## config.mk

```make
export PLATFORM = ihp-sg13g2
export DESIGN_NAME = mem_access_ctrl
export DESIGN_NICKNAME = d
export VERILOG_FILES = /design/src/rtl/mem_access_ctrl.sv
export SDC_FILE = /design/constraint.sdc
export NUM_CORES = 1
export LEC_CHECK = 0
export ABC_AREA = 1
export BUFFER_PORTS_ARGS = -buffer_cell sg13g2_buf_2
export CAP_MARGIN = 10
export CELL_PAD_IN_SITES_DETAIL_PLACEMENT = 0
export CELL_PAD_IN_SITES_GLOBAL_PLACEMENT = 1
export CORE_ASPECT_RATIO = 0.5
export CORE_UTILIZATION = 43
export DETAILED_ROUTE_END_ITERATION = 8
export PLACE_DENSITY = 0.86
export SYNTH_ARGS = -nofsm -noshare
export SYNTH_HDL_FRONTEND = slang
export SYNTH_SLANG_ARGS = --single-unit
```

## constraint.sdc

```tcl
create_clock -name clk -period 5.4 [get_ports clk]
set_input_delay 0.81 -clock clk [delete_from_list [all_inputs] [get_ports clk]]
set_output_delay 0.81 -clock clk [all_outputs]
set_load 0.01 [all_outputs]
```

## src/rtl/mem_access_ctrl.sv

```systemverilog
// Drives load/store transactions from the EX/MEM bundle on a valid/ready data port and registers the MEM/WB bundle.
// Latency: ALU/bubble 1 cycle; memory ops 1 + request wait + response wait. Upstream stalls while a transaction is in flight.
module mem_access_ctrl #(
  parameter int TIMEOUT_CYCLES = 255
) (
  input  logic        clk,
  input  logic        reset,
  input  logic [70:0] ex_mem_bundle_in,
  output logic        stall_out,
  output logic        dmem_req_valid,
  input  logic        dmem_req_ready,
  output logic        dmem_req_we,
  output logic [31:0] dmem_addr,
  output logic [31:0] dmem_wdata,
  input  logic        dmem_resp_valid,
  input  logic [31:0] dmem_rdata,
  output logic [37:0] mem_wb_bundle_out,
  output logic        misalign_err,
  output logic        timeout_err
);

  localparam int CW = $clog2(TIMEOUT_CYCLES + 1);
  // Counter holds the number of completed WAIT cycles, so the limit is hit one short of TIMEOUT_CYCLES.
  localparam logic [CW-1:0] CNT_LAST = CW'(TIMEOUT_CYCLES - 1);

  typedef enum logic [1:0] {IDLE, REQ, WAIT} state_t;

  state_t        state, state_nxt;
  logic [CW-1:0] cnt, cnt_nxt;
  logic          hold_reg_write, hold_we;
  logic [4:0]    hold_rd;
  logic [31:0]   hold_addr, hold_wdata;
  logic [37:0]   wb_nxt;
  logic          mis_set, to_set, latch_en;

  logic        in_reg_write, in_mem_en;
  logic [31:0] in_addr, in_wdata;
  logic [4:0]  in_rd;

  assign in_reg_write = ex_mem_bundle_in[70];
  assign in_mem_en    = ex_mem_bundle_in[69];
  assign in_addr      = ex_mem_bundle_in[68:37];
  assign in_wdata     = ex_mem_bundle_in[36:5];
  assign in_rd        = ex_mem_bundle_in[4:0];

  assign stall_out      = (state != IDLE);
  assign dmem_req_valid = (state == REQ);
  assign dmem_req_we    = hold_we;
  assign dmem_addr      = hold_addr;
  assign dmem_wdata     = hold_wdata;

  always_comb begin
    state_nxt = state;
    cnt_nxt   = cnt;
    wb_nxt    = mem_wb_bundle_out;
    mis_set   = 1'b0;
    to_set    = 1'b0;
    latch_en  = 1'b0;
    case (state)
      IDLE: begin
        if (in_mem_en) begin
          wb_nxt = '0;
          if (in_addr[1:0] != 2'b00) begin
            mis_set = 1'b1;
          end else begin
            latch_en  = 1'b1;
            state_nxt = REQ;
          end
        end else begin
          wb_nxt = {in_reg_write, in_rd, in_addr};
        end
      end
      REQ: begin
        if (dmem_req_ready) begin
          state_nxt = WAIT;
          cnt_nxt   = '0;
        end
      end
      WAIT: begin
        cnt_nxt = cnt + CW'(1);
        // A response in the final allowed cycle beats the timeout.
        if (dmem_resp_valid) begin
          wb_nxt    = {hold_reg_write, hold_rd, hold_we ? 32'b0 : dmem_rdata};
          state_nxt = IDLE;
        end else if (cnt == CNT_LAST) begin
          wb_nxt    = {hold_reg_write, hold_rd, 32'b0};
          to_set    = 1'b1;
          state_nxt = IDLE;
        end
      end
      default: state_nxt = IDLE;
    endcase
  end

  always_ff @(posedge clk or posedge reset) begin
    if (reset) begin
      state             <= IDLE;
      cnt               <= '0;
      hold_reg_write    <= 1'b0;
      hold_we           <= 1'b0;
      hold_rd           <= '0;
      hold_addr         <= '0;
      hold_wdata        <= '0;
      mem_wb_bundle_out <= '0;
      misalign_err      <= 1'b0;
      timeout_err       <= 1'b0;
    end else begin
      state             <= state_nxt;
      cnt               <= cnt_nxt;
      mem_wb_bundle_out <= wb_nxt;
      if (mis_set) misalign_err <= 1'b1;
      if (to_set)  timeout_err  <= 1'b1;
      if (latch_en) begin
        hold_reg_write <= in_reg_write;
        hold_we        <= ~in_reg_write;
        hold_rd        <= in_rd;
        hold_addr      <= in_addr;
        hold_wdata     <= in_wdata;
      end
    end
  end

endmodule
```

# Word level (Yosys, flattened, before mapping)

Index checks and enable logic that the tools add are counted.

Flip-flop bits (word level): 121
Latch bits: 0
Bits in writable memories: 0
ROM bits: 0
Input port bits: 107
Output and inout bits: 107
Word-level logic and storage cells: 49
Memories: 0

Add/subtract/negate cells: 1
Multiply operators: 0
Div/mod/pow operators: 0
$lt $le $gt $ge: 0
Equal/unequal tests: 7
Shift-type cells: 0
Mux-type cells: 22
Bitwise gates (word level): 1
Reduce and logical (&&, ||, !) cells: 8

Operators with widths:

| operator                                                                | number |
|---|---|
| 38-bit 2-to-1 mux                                                       | 3 |
| 38-bit case mux with 2 select lines                                     | 1 |
| 32-bit 2-to-1 mux                                                       | 1 |
| 8-bit case mux with 2 select lines                                      | 1 |
| 2-bit 2-to-1 mux                                                        | 5 |
| 1-bit 2-to-1 mux                                                        | 9 |
| 8-bit by 1-bit adder with 8-bit output, second input constant           | 1 |
| 8-bit equality test, second input constant                              | 1 |
| 8-bit 2-to-1 mux                                                        | 1 |
| 2-bit nonzero test                                                      | 4 |
| 2-bit case mux with 3 select lines                                      | 1 |
| 2-bit inequality test, second input constant                            | 2 |
| 2-bit AND reduction                                                     | 2 |
| 4-bit AND reduction                                                     | 1 |
| 3-bit inequality test, second input constant                            | 1 |
| 2-bit by 1-bit equality test with 1-bit output, second input constant   | 1 |
| 2-bit equality test, second input constant                              | 1 |
| 2-bit zero test                                                         | 1 |
| 2-bit by 1-bit inequality test with 1-bit output, second input constant | 1 |
| 1-bit NOT                                                               | 1 |

# Logic depth before layout (Yosys ltp)

Gate-level depths: netlist of run 1.

Depth in word-level cells: 4
Depth in mapped cells: 10

# Least setup slack after synthesis of run 1

No wires, ideal clock.

Path kind: input to register
Start: input port ex_mem_bundle_in[69]
End: register hold_wdata[20], in the netlist dmem_wdata[20]
Library setup time: 0.122 ns
Arrival: 1.374 ns
Data required time: 5.278 ns
Setup slack: 3.904 ns
Cell stages on the path: 7
Buffers on the path: 3
Cell sequence: buf_8 inv_2 nor2_1 nand2_2 buf_4 buf_8 mux2_1

Longest elaborated chain between the ends: 2

Ends and longest elaborated chain:

| item                 | RTL line | RTL |
|---|---|---|
| start, declared      | 8        | `input logic [70:0] ex_mem_bundle_in,` |
| 1-bit 2-to-1 mux     | 61       | `if (in_mem_en) begin` |
| 1-bit 2-to-1 mux     | 59       | `case (state)` |
| end signal, assigned | 118      | `hold_wdata <= in_wdata;` |
| end, declared        | 32       | `logic [31:0] hold_addr, hold_wdata;` |

No other way between the ends.
A chain may end at the register's enable or synchronous reset.

# Final worst setup path of run 1

Start: input port ex_mem_bundle_in[69]
End: register hold_addr[14], in the netlist dmem_addr[14]

Longest elaborated chain between the ends: 2

Ends and longest elaborated chain:

| item                 | RTL line | RTL |
|---|---|---|
| 1-bit 2-to-1 mux     | 61       |  |
| 1-bit 2-to-1 mux     | 59       |  |
| end signal, assigned | 117      | `hold_addr <= in_addr;` |
| end, declared        | 32       |  |

No other way between the ends.

==> results.md, run 1 <==
- In this run the cell area measured after placement is 0.0124 mm2.
- The commonest cells after synthesis are 129 x nand2_1, 121 x dfrbpq_1, 76 x nand3_1.
- The number of tap instances is 0.
- Once the floorplan was initialized, standard cells occupied 44.9% of the core.
- The ratio of cells with drive above 1 in the final layout is 30.0%.
- The floorplan has 28 rows.
- The H-tree level count is 5.
- The cell count after placement is 864.
- After clock tree synthesis, the clock-pin slew on the worst setup and hold paths is 0.02 ns.
- The number of max-fanout violations in the final report is 1.
- The worst pin sits at a relative slew slack of 90.4%.
- Data on the critical path is required at its endpoint by 5.62 ns.
- The detailed-router iteration count before antenna repair is 4.
- The worst setup path is launched from an input port.
- Setup repair after global routing left no endpoint under its margin.
- Synthesis produced 620 cells.
- For this run, the number of Yosys warnings is 1.
- The width of the die is 256 um.
- The number of antenna violations at the first check in global routing is 0.
- Summing all multi-input logic gate instances after layout gives 0.00375 mm2.
- Counting every sink on the clock net gives 121.
- The total clock buffers created by CTS is 49.
- The number of antenna-violating nets in the routed design is 0.
- The via count of the first global-routing pass is 5,468.
- The floorplan step defined a die boundary enclosing 0.0372 mm2.
- The final layout contains 1,022 nets.
- The setup fix buffers added after clock tree synthesis is 0.
- The worst setup path is captured at a flip-flop.
- Clock skew on the completed layout was measured at 0.00758 ns.
- The path type of the worst min-delay path is flip-flop to flip-flop.
- After synthesis, flip-flops and latches occupy 56.6% of the total area.
- TritonCTS built the clock tree.
- Counting along the longest clock path gives a buffer depth of 3.
- The number of max-cap violations is 0.
- When the netlist entered floorplanning its net count stood at 727.
- Measured against the total synthesized area, the mux share comes to 6.59%.
- For the pin with the worst max-slew slack, the measured transition is 0.241 ns.
- The congestion estimate from routability-driven global placement came to 0.530.
- The number of antenna diodes is 0.
- STA puts the critical path data arrival time at 2.34 ns.
- The number of hold buffers added after CTS was 0.
- Dividing the final minimum period by the clock period gives 39.2%.
- Counting the fill cells in the layout gives 1,246.
- The via count is 5,229.
- The sum of overflow across all layers after global routing is 0.
- By area the synthesized netlist is led by dfrbpq_1 57%, nand2_1 8.9%, mux2_1 6.6%, nand3_1 6.6%, nor2_1 5.0%.
- The synthesized design spends more area on one cell type than any other, namely dfrbpq_1.
- After routing the design area is 0.0139 mm2.
- The worst-case IR drop observed on VDD is 2.09 mV.
- The final design utilization is 59.7%.
- The run finished, with violations left.
- The routed design could run at a clock period as short as 2.12 ns.
- Summing all flip-flop and latch instances after layout gives 0.00593 mm2.
- The dominant combinational cell family by area after synthesis is simple AND/OR/NAND/NOR gates.
- The DRC violations left is 0.
- The later pin in the worst-skew pair is clocked with a latency of 0.36 ns.
- Setup total negative slack on the finished layout was measured at 0 ns.
- The count of endpoints failing hold in the final timing report was 0.
- The wire-length estimate of the detail-placed layout is 20,000 um.
- The number of top-level pins is 214.
- In the synthesized netlist the dominant register cell turns out to be dfrbpq_1.
- For flop-to-flop paths, the worst setup slack is 3.65 ns.
- The number of buffer cells added on primary ports is 213.
- The cell sitting at the root of the clock tree is a buf_8.
- The synthesis-to-layout area growth is 33.1%.
- Summing the areas of all compound-gate instances in the mapped netlist gives 6.76% of the synthesized area.
- Summing the areas of all xor and xnor instances in the mapped netlist gives 0% of the synthesized area.
- The final reports fail on fanout limit.
- Entering global routing, the biggest net connects 17 pins.
- The total design power is 3.26 mW.
- For this design the ratio of total power to cell area is 234 mW/mm2.
- Across all hold checks on the routed design, the worst slack comes to 0.279 ns.
- Of all nets on the critical path, the largest fanout is 8.
- Synthesis inferred 121 register bits.
- Based on the critical path, the design can be clocked at up to 472 MHz.
- The pre-CTS worst setup slack is 2.95 ns.
- The most frequent cell after synthesis is nand2_1.
- Dividing the detail-routed wire length by the instance count gives 27.3 um.
- The count of routing violations after the opening detailed-route iteration is 283.
- After the flow finishes, the layout carries non-filler instances totaling 920.
- The post-cts resize count is 0.
- The critical path start-end classification is input port to flip-flop.
- Summed over all cells, the static leakage comes to 690 nW.
- The aggregate global-route resource usage is 8.95%.
- The average vias per placed instance is 5.68.
- Across all setup checks in the final design, the least slack found is 3.28 ns.
- Of the total synthesized cell area, the portion taken by AND, OR, NAND and NOR gates is 22.4%.
- The max-slew violation total from the final report is 0.
- The synthesized area per cell is 16.9 um2.
- The total length of routed wires is 25,100 um.
- In this run the vertical extent of the chip is 145 um.
- Setup violations remaining at the end of the flow were counted as 0.
- The global-route wire length before repair is 39,000 um.
- The number of distinct standard cells referenced by the synthesized netlist is 20.
- The core area is 0.0233 mm2.
- The top cell type by area accounts for 56.6% of the synthesized area.
- After synthesis the cells add up to 0.0105 mm2.
-- metal layers --
metal   wire [um]  vias up  part of all wire [%]  GRT usage, %
Metal5         11        -                 0.044             0
Metal4        400        6                   1.6         0.152
Metal3       9980       79                    40          13.1
Metal2      14700     2433                    59          23.8
Metal1          -     2711                     -             -
-- sequential cells by signal, summed over array words and instances (netlist names) --
| name | flops |
|---|---|
| cnt | 8 |
| dmem_addr | 32 |
| dmem_req_we | 1 |
| dmem_wdata | 32 |
| hold_rd | 5 |
| hold_reg_write | 1 |
| mem_wb_bundle_out | 38 |
| misalign_err | 1 |
| state | 2 |
| timeout_err | 1 |
-- cell families after synthesis --
group           Yosys count
flops                   121
mux                      38
simple gates            297
compound gates           78
buf+inv                  86
-- power breakdown --
part / switching, mW / internal (mW) / total [mW]
registers: 0.0794 / 1.49 / 1.57
logic: 0.247 / 0.217 / 0.464
clock network: 0.350 / 0.880 / 1.23
total: 0.676 / 2.59 / 3.26
-- final timing paths --
path / endpoint / start / cells past startpoint
worst max-delay path: dmem_addr[14] / ex_mem_bundle_in[69] / 12
worst min-delay path: dmem_addr[1] / dmem_addr[1] / 1
worst max register to register: dmem_addr[14] / state[0] / 10
worst min register to register: dmem_addr[1] / dmem_addr[1] / 1
max in group asynchronous: cnt[5] / reset / 6
min in group asynchronous: dmem_wdata[5] / reset / 2
-- final cells by class --
class | count | share of cell area (%)
Inverter | 43 | 1.75
Clock buffer | 49 | 10.8
Multi-Input combinational cell | 413 | 26.9
Clock inverter | 7 | 0.274
Sequential cell | 121 | 42.6
Timing Repair Buffer | 287 | 17.7
-- critical path, stage by stage --
cell	delay [ns]
buf_2	0.11
inv_2	0.09
nor2_1	0.06
nand2_2	0.07
buf_1	0.17
buf_1	0.18
buf_1	0.18
buf_1	0.16
buf_1	0.18
buf_1	0.20
nand2_1	0.08
o21ai_1	0.05
-- placed cells by master (no fill, tap or decap), types with 3 or more instances in the layout --
cell type	netlist	layout
nand3_1	76	76
a21oi_1	36	36
o21ai_1	42	42
dfrbpq_1	121	121
buf_2	11	213
buf_1	12	74
nand2b_1	3	3
buf_16	0	16
nor2_1	72	72
nor2_2	4	4
mux2_1	38	38
buf_8	8	33
inv_1	40	47
nand2_2	7	7
nor2b_1	3	3
nand2_1	129	129
Power figures use the tool's default switching activity.
==> run 2: changes to the inputs <==
--- a/config.mk
+++ b/config.mk
@@ -11,9 +11,9 @@
 export CELL_PAD_IN_SITES_DETAIL_PLACEMENT = 0
 export CELL_PAD_IN_SITES_GLOBAL_PLACEMENT = 1
 export CORE_ASPECT_RATIO = 0.5
-export CORE_UTILIZATION = 43
+export CORE_UTILIZATION = 40
 export DETAILED_ROUTE_END_ITERATION = 8
-export PLACE_DENSITY = 0.86
+export PLACE_DENSITY = 0.8
 export SYNTH_ARGS = -nofsm -noshare
 export SYNTH_HDL_FRONTEND = slang
 export SYNTH_SLANG_ARGS = --single-unit
==> constraint.sdc (replaced) <==
create_clock -name clk -period 2 [get_ports clk]
set_input_delay 0.3 -clock clk [delete_from_list [all_inputs] [get_ports clk]]
set_output_delay 0.3 -clock clk [all_outputs]
set_load 0.01 [all_outputs]
==> run 2 against run 1 <==
  * The flow still finishes with violations (fanout limit)
  * Sequential share of layout area fell by 0.26 points
  * Non-clock buffer count rose by 11
  * First-iteration DRC count fell by 4.6%
  * Highest routed layer is now Metal4
  * Routed wire length rose by 2.8%
  * Core utilization fell by 3.8 points
  * Hold slack got worse by 0.17 ns
  * Clock power rose to 2.7 times the previous value
  * Critical endpoint is now dmem_req_valid
==> results.md, run 2 (synthesized netlist as in run 1, its figures left out) <==
- Run status: complete, but fails checks (unchanged).
- Violated checks: fanout limit (unchanged).
- The via count of the first global-routing pass is 5,382 (was 5,468).
- The largest net degree at the start of global routing was 17 (unchanged).
- RSZ-0062 raised after global routing: false (unchanged).
- The number of max-cap violations is 0 (unchanged).
- The H-tree level count is 5 (unchanged).
- Based on the critical path, the design can be clocked at up to 732 MHz.
- The leakage power of the design was 788 nW (was 690 nW).
- The number of tap instances is 0 (unchanged).
- The global-route wire length before repair is 38,800 um (was 39,000 um).
- The core area is 0.0250 mm2 (was 0.0233 mm2).
- The maximum fanout count along the critical path is 8 (unchanged).
- The type of element capturing the critical path was an output pin (was flip-flop).
- The post-route non-filler standard cell count was 931 (was 920).
- The combinational share of power is 14.3% (was 14.2%).
- The final-layout setup total negative slack is 0 ns (unchanged).
- The cell count after placement was 875 (was 864).
- The number of antenna diodes is 0 (unchanged).
- The sum of overflow across all layers after global routing is 0 (unchanged).
- The critical path start-end classification is flip-flop to output pin (was input port to flip-flop).
- The maximum resistive drop on vdd is 21.7 mV (was 2.09 mV).
- The pre-CTS worst setup slack is 0.630 ns (was 2.95 ns).
- The hold-fix buffer count after cts came to 0 (unchanged).
- The average vias per placed instance is 5.56 (was 5.68).
- The required time at the endpoint of the critical path is 1.70 ns (was 5.62 ns).
- The detailed placer's ending HPWL is 20,600 um (was 20,000 um).
- The DRC violations left is 0 (unchanged).
- The aggregate global-route resource usage came to 8.55% (was 8.95%).
- The total design power is 8.81 mW (was 3.26 mW).
- The count of filler cells inserted in the layout is 1,398 (was 1,246).
- The post-route standard cell area excluding fillers came to 0.0140 mm2 (was 0.0139 mm2).
- The number of max-fanout violations in the final report was 1 (unchanged).
- The max-slew violation total from the final report is 0 (unchanged).
- The buffer depth of the longest clock path is 3 (unchanged).
- The die height is 149 um (was 145 um).
- The number of flip-flops under the largest register name is 38 (unchanged).
- The total of endpoints with negative setup slack in the final report was 0 (unchanged).
- The switching power summed over all nets is 1.83 mW (was 0.676 mW).
- The final-stage net count was 1,033 (was 1,022).
- The total clock buffers created by CTS is 49 (unchanged).
- The startpoint kind of the worst setup timing path is a flip-flop (was input port).
- The ratio of cells with drive above 1 in the final layout is 30.1% (was 30.0%).
- The starting utilization of the core area is 41.8% (was 44.9%).
- The detailed-router iteration count before antenna repair is 4 (unchanged).
- The worst path needs 1.37 ns of the cycle, external delays included.
- The post-layout worst setup margin is 0.635 ns (was 3.28 ns).
- The via count is 5,180 (was 5,229).
- The switching share of total power is 20.7% (about the same).
- The worst-case headroom to the max-slew limit came to 90.2% (was 90.4%).
- The number of placement rows is 29 (was 28).
- The part of the total power dissipated in sequential elements is 47.9% (was 48.1%).
- The number of antenna violations at the first check in global routing came to 0 (unchanged).
- The clock sink count is 121 (unchanged).
- The register ranked first by flip-flop count is mem_wb_bundle_out (unchanged).
- The number of antenna-violating nets in the routed design is 0 (unchanged).
- The CTS tree was done (unchanged).
- The clock latency reported for the late side of the worst-skew pair was 0.36 ns (about the same).
- The synthesis-to-layout area growth is 33.9% (was 33.1%).
- The data arrival time of the critical path is 1.07 ns (was 2.34 ns).
- The post-cts resize count was 0 (unchanged).
- The clock root buffer is buf_8 (unchanged).
- The clock share of power is 37.8% (was 37.7%).
- The most common cell after layout, fill and taps aside was buf_2 (unchanged).
- The setup fix buffers added after clock tree synthesis is 0 (unchanged).
- The per-cell routed wire length came to 27.7 um (was 27.3 um).
- The width of the die is 264 um (was 256 um).
- The post-route clock period utilization is 68.3%.
- The final clock skew is 0.0138 ns (was 0.00758 ns).
- The path type of the worst min-delay path is input port to flip-flop (was flip-flop to flip-flop).
- The internal power summed over all cells is 6.99 mW (was 2.59 mW).
- The routability congestion estimate from global placement is 0.503 (was 0.530).
- The full die area is 0.0394 mm2 (was 0.0372 mm2).
- The number of top-level pins came to 214 (unchanged).
- The clock-pin slew on the worst setup and hold paths is 0.02 ns (about the same).
- Commonest cells after routing, fill and taps aside: 216 x buf_2, 129 x nand2_1, 121 x dfrbpq_1 (was 213 x buf_2, 129 x nand2_1, 121 x dfrbpq_1).
- The count of endpoints failing hold in the final timing report came to 0 (unchanged).
- The total length of routed wires was 25,800 um (was 25,100 um).
- The placed standard-cell area is 0.0125 mm2 (was 0.0124 mm2).
- The number of buffer cells added on primary ports is 213 (unchanged).
- The count of routing violations after the opening detailed-route iteration is 270 (was 283).
- The transition time at the pin with the least slew margin came to 0.245 ns (was 0.241 ns).
- The power density relative to cell area was 629 mW/mm2 (was 234 mW/mm2).
==> run 2: cell count changes in the layout (fill, tap and decap cells not counted), sizes merged <==
cell	previous run	this run
buf	336	347
==> run 2: cell type report <==
cell class | instances | area (um2) | area share [%]
clock buffers | 49 | 1500 | 10.7
inverters | 43 | 245 | 1.75
clock inverters | 7 | 38.1 | 0.272
multi-input cells | 413 | 3750 | 26.7
repair buffers | 298 | 2550 | 18.2
flip-flops and latches | 121 | 5930 | 42.3
==> run 2: stage by stage <==
stage	hold WS [ns]	util [%]
2_1_floorplan	0.275	-
3_3_place_gp	0.266	49.8
3_5_place_dp	0.270	49.8
4_1_cts	0.0700	56.0
5_1_grt	0.0750	56.0
6_report	0.107	56.0
==> run 2: metal layers <==
metal / GRT usage [%] / wire length [um] / vias up / part of all wire [%]
Metal5: 0 / 0 / - / 0
Metal1: - / - / 2728 / -
Metal2: 23.3 / 15400 / 2398 / 60
Metal3: 12.2 / 10100 / 54 / 39
Metal4: 0 / 291 / 0 / 1.1
==> run 2: worst max-delay path: stages (launching register included) <==
cell      delay, ns
dfrbpq_1       0.23
inv_4          0.07
buf_1          0.14
nor2_1         0.15
buf_2          0.13
==> run 2: path summary, 6_finish.rpt <==
check                      slack [ns]                     to                  from  cells past startpoint
setup / recovery                 0.63         dmem_req_valid              state[0]                      4
hold / removal                   0.11            dmem_req_we  ex_mem_bundle_in[70]                      2
setup reg to reg                 0.64  mem_wb_bundle_out[14]              state[1]                     10
hold reg to reg                  0.27           dmem_addr[0]          dmem_addr[0]                      1
max in group asynchronous        1.24          dmem_addr[23]                 reset                      4
min in group asynchronous        0.31   mem_wb_bundle_out[4]                 reset                      3
==> run 2: power by group through the flow <==
stage | clock (mW) | sequential, mW | combinational [mW]
after CTS | 3.37 | 4.23 | 1.28
after detailed placement | 0 | 4.25 | 1.27
after global placement | 0 | 4.23 | 1.25
final | 3.33 | 4.22 | 1.26
after global routing | 3.50 | 4.27 | 1.39
after floorplan | 0 | 4.31 | 0.555
==> run 3: changes to the inputs <==
--- a/config.mk
+++ b/config.mk
@@ -5,15 +5,15 @@
 export SDC_FILE = /design/constraint.sdc
 export NUM_CORES = 1
 export LEC_CHECK = 0
-export ABC_AREA = 1
+export ABC_AREA = 0
 export BUFFER_PORTS_ARGS = -buffer_cell sg13g2_buf_2
 export CAP_MARGIN = 10
 export CELL_PAD_IN_SITES_DETAIL_PLACEMENT = 0
 export CELL_PAD_IN_SITES_GLOBAL_PLACEMENT = 1
 export CORE_ASPECT_RATIO = 0.5
-export CORE_UTILIZATION = 40
+export CORE_UTILIZATION = 36
 export DETAILED_ROUTE_END_ITERATION = 8
-export PLACE_DENSITY = 0.8
+export PLACE_DENSITY = 0.75
 export SYNTH_ARGS = -nofsm -noshare
 export SYNTH_HDL_FRONTEND = slang
 export SYNTH_SLANG_ARGS = --single-unit
==> constraint.sdc (replaced) <==
create_clock -name clk -period 1.2 [get_ports clk]
set_input_delay 0.18 -clock clk [delete_from_list [all_inputs] [get_ports clk]]
set_output_delay 0.18 -clock clk [all_outputs]
set_load 0.01 [all_outputs]
==> run 3 against run 2 <==
  * The run still ends with fanout limit unresolved
  * Via count fell by 13%
  * First-iteration DRC count rose by 0.74%
  * Critical path depth rose by 1
  * Cell count fell by 18%
  * Setup slack got worse by 0.58 ns
  * Global-route usage fell by 0.59 points
  * Critical path type unchanged
  * Critical endpoint is now stall_out
  * Largest cell class unchanged
==> results.md, run 3 <==
- The final clock skew is 0.0109 ns (was 0.0138 ns).
- The number of nets produced by synthesis is 507 (was 727).
- The sum of overflow across all layers after global routing is 0 (unchanged).
- The master of the slowest instance on the critical path was dfrbpq_2 (was dfrbpq_1).
- The largest stage delay on the critical path is 0.19 ns (was 0.23 ns).
- The required time at the endpoint of the critical path is 1.02 ns (was 1.70 ns).
- The switching share of total power came to 19.6% (was 20.7%).
- The total stage count of the critical path is 5 (was 4).
- The clock sink count is 121 (unchanged).
- The cell count after placement is 669 (was 875).
- The count of filler cells inserted in the layout was 1,288 (was 1,398).
- The worst-case headroom to the max-slew limit came to 90.9% (was 90.2%).
- The clock root buffer is buf_8 (unchanged).
- The number of max-cap violations is 0 (unchanged).
- The global-route Metal4 utilization is 0.218% (was 0%).
- The part of the total power dissipated in sequential elements is 47.7% (was 47.9%).
- The fraction of Metal2 tracks used by global routing is 22.5% (was 23.3%).
- The startpoint kind of the worst setup timing path is a flip-flop (unchanged).
- The number of antenna violations at the first check in global routing came to 0 (unchanged).
- The H-tree level count was 5 (unchanged).
- The internal power summed over all cells is 11.8 mW (was 6.99 mW).
- The max-slew violation total from the final report is 0 (unchanged).
- The aggregate global-route resource usage was 7.96% (was 8.55%).
- The routability congestion estimate from global placement is 0.466 (was 0.503).
- The core area is 0.0248 mm2 (was 0.0250 mm2).
- The sequential cell area fraction in the yosys report is 63.9% (was 56.6%).
- The post-route standard cell area excluding fillers was 0.0140 mm2 (about the same).
- The synthesized area per cell is 23.2 um2 (was 16.9 um2).
- The total length of routed wires is 24,400 um (was 25,800 um).
- The critical path start-end classification is flip-flop to output pin (unchanged).
- The leakage power of the design was 810 nW (was 788 nW).
- The hold-critical path depth is 2 (unchanged).
- Commonest cells after routing, fill and taps aside: 233 x buf_2, 118 x dfrbpq_1, 75 x mux2_1 (was 216 x buf_2, 129 x nand2_1, 121 x dfrbpq_1).
- The number of register bits inferred by synthesis is 121 (unchanged).
- The clock-pin slew on the worst setup and hold paths is 0.02 ns (about the same).
- The share of Yosys cell area claimed by the top area cell type is 63.9% (was 56.6%).
- The number of placement rows came to 29 (unchanged).
- The total of endpoints with negative setup slack in the final report was 0 (unchanged).
- The number of top-level pins came to 214 (unchanged).
- The full die area came to 0.0389 mm2 (was 0.0394 mm2).
- The average vias per placed instance came to 5.86 (was 5.56).
- The number of tap instances came to 0 (unchanged).
- The most common cell after layout, fill and taps aside is buf_2 (unchanged).
- The number of buffer and inverter instances along the worst setup path is 4 (was 3).
- The DRC violations left is 0 (unchanged).
- The Metal2 wire length came to 15,200 um (was 15,400 um).
- The kind of cell adding the most delay to the critical path is buffers and inverters (unchanged).
- The register ranked first by flip-flop count is mem_wb_bundle_out (unchanged).
- The top flip-flop cell by instance count after synthesis is dfrbpq_1 (unchanged).
- The detailed-router iteration count before antenna repair is 6 (was 4).
- The placed standard-cell area is 0.0118 mm2 (was 0.0125 mm2).
- Run status: complete, but fails checks (unchanged).
- The starting utilization of the core area is 37.4% (was 41.8%).
- The total clock buffers created by CTS is 49 (unchanged).
- The detailed-routed wire length on Metal3 is 8560 um (was 10,100 um).
- The number of max-fanout violations in the final report is 1 (unchanged).
- The detailed placer's ending HPWL is 19,000 um (was 20,600 um).
- The global-route wire length before repair is 35,100 um (was 38,800 um).
- The post-route non-filler standard cell count is 767 (was 931).
- The number of distinct standard cells referenced by the synthesized netlist was 28 (was 20).
- The width of the die is 262 um (was 264 um).
- The power density relative to cell area is 1050 mW/mm2 (was 629 mW/mm2).
- The clock share of power is 37.5% (was 37.8%).
- The global-route layer with the greatest usage is Metal2 (unchanged).
- The Metal3 track utilization from global routing is 10.6% (was 12.2%).
- Commonest cells in the synthesized netlist: 121 x dfrbpq_1, 75 x mux2_1, 41 x inv_1 (was 129 x nand2_1, 121 x dfrbpq_1, 76 x nand3_1).
- RSZ-0062 raised after global routing: true (was false).
- The post-route clock period utilization is 95.2%.
- Most area-consuming cells after synthesis: dfrbpq_1 64%, mux2_1 15%, a221oi_1 5.2%, a22oi_1 3.9%, inv_1 2.4% (was dfrbpq_1 57%, nand2_1 8.9%, mux2_1 6.6%, nand3_1 6.6%, nor2_1 5.0%).
- The path type of the worst min-delay path was input port to flip-flop (unchanged).
- The synthesis-to-layout area growth is 50.3% (was 33.9%).
- The CTS tree is done (unchanged).
- Timing would allow up to 876 MHz.
- The combinational share of power is 14.8% (was 14.3%).
- Crit-path cells: buf_4, nor2_1, buf_1, inv_1, buf_2 (was inv_4, buf_1, nor2_1, buf_2).
- The number of cells on the worst reg-to-reg path is 6 (was 10).
- The number of antenna diodes is 0 (unchanged).
- The wire length on Metal4 is 700 um (was 291 um).
- The cell type contributing the most total cell area after synthesis was dfrbpq_1 (unchanged).
- The count of endpoints failing hold in the final timing report came to 0 (unchanged).
- Violated checks: fanout limit (unchanged).
- The switching power summed over all nets is 2.88 mW (was 1.83 mW).
- The data arrival time of the critical path was 0.96 ns (was 1.07 ns).
- The number of buffer cells added on primary ports is 213 (unchanged).
- The final-layout setup total negative slack was 0 ns (unchanged).
- The cell area after synthesis is 0.00928 mm2 (was 0.0105 mm2).
- The total design power is 14.7 mW (was 8.81 mW).
- The clock latency reported for the late side of the worst-skew pair came to 0.36 ns (about the same).
- The type of element capturing the critical path is an output pin (unchanged).
- The ratio of cells with drive above 1 in the final layout is 40.4% (was 30.1%).
- The via count is 4,492 (was 5,180).
- The setup slack of the most critical reg-to-reg path was 0.08 ns (was 0.64 ns).
- The number of warnings issued by yosys is 1 (unchanged).
- The maximum fanout count along the critical path is 5 (was 8).
- The die height is 149 um (about the same).
- The number of antenna-violating nets in the routed design is 0 (unchanged).
- The most frequent cell after synthesis is dfrbpq_1 (was nand2_1).
- The buffer depth of the longest clock path is 3 (unchanged).
- The per-cell routed wire length was 31.9 um (was 27.7 um).
- The largest net degree at the start of global routing was 17 (unchanged).
- The transition time at the pin with the least slew margin was 0.228 ns (was 0.245 ns).
- The maximum resistive drop on vdd was 16.7 mV (was 21.7 mV).
- The via count of the first global-routing pass was 4,713 (was 5,382).
- The minimum clock period is 1.14 ns.
- The pre-CTS worst setup slack is 0.0589 ns (was 0.630 ns).
- The number of flip-flops under the largest register name is 38 (unchanged).
- The count of routing violations after the opening detailed-route iteration came to 272 (was 270).
- The post-layout worst setup margin is 0.0579 ns (was 0.635 ns).
- The number of standard cells after synthesis was 400 (was 620).
- The final-stage net count came to 869 (was 1,033).
run 3: cell count changes after synthesis, moves of 37 or more:
| cell | before | now |
|---|---|---|
| nand2_1 | 129 | 21 |
| nor2_1 | 72 | 6 |
| mux2_1 | 38 | 75 |
| nand3_1 | 76 | 3 |
run 3: final timing paths:
| path | startpoint | endpoint |
|---|---|---|
| setup reg to reg | cnt[0] | mem_wb_bundle_out[4] |
| max in group asynchronous | reset | hold_rd[3] |
| hold reg to reg | dmem_addr[0] | dmem_addr[0] |
| setup / recovery | state[0] | stall_out |
| min in group asynchronous | reset | state[0] |
| hold / removal | ex_mem_bundle_in[24] | dmem_wdata[19] |
run 3: final cells by class:
class / instances / area, um2 / share of cell area (%)
clock buffer: 49 / 1500 / 10.8
inverter: 42 / 236 / 1.69
multi-input combinational: 210 / 2830 / 20.2
timing repair buffer: 338 / 3420 / 24.5
sequential: 121 / 5930 / 42.5
clock inverter: 7 / 38.1 / 0.273
run 3: routing by layer:
metal   vias up  part of all wire, %
Metal1     2281                    -
Metal2     2122                   62
Metal3       89                   35
Metal4        0                  2.9
Metal5        -                    0
run 3: timing repair:
item | in CTS | in global routing
pin swaps | 0 | 1
gates resized for setup | 5 | 6
setup buffers | 2 | 6
hold endpoints to repair | 12 | 22
hold buffers | 12 | 22
endpoints found under the setup margin | 1 | 26
run 3: cells by family (layout without fill, tap and decap cells):
family | Yosys count | in the layout | share of synthesized area (%)
buffers and inverters | 69 | 436 | 5.73
DFF | 121 | 121 | 63.9
and+or+nand+nor | 52 | 52 | 4.98
xor gates and xnor gates | 1 | 1 | 0.156
AOI/OAI and AO/OA | 82 | 82 | 10.6
muxes | 75 | 75 | 14.7
run 3: through the flow:
stage,utilization (%),hold slack (ns)
finish,56.2,0.0179
CTS,54.5,0.000666
floorplan,-,0.263
global route,56.2,0.0000305
global placement,47.3,0.264
detailed placement,47.3,0.269
run 3: power by group through the flow:
| stage | clock network [mW] | logic [mW] | registers [mW] |
|---|---|---|---|
| 4_1_cts | 5.56 | 2.15 | 7.02 |
| 3_5_place_dp | 0 | 2.10 | 7.05 |
| 3_3_place_gp | 0 | 2.08 | 7.04 |
| 5_1_grt | 5.80 | 2.36 | 7.11 |
| 2_1_floorplan | 0 | 0.791 | 7.17 |
| 6_report | 5.52 | 2.17 | 7.02 |
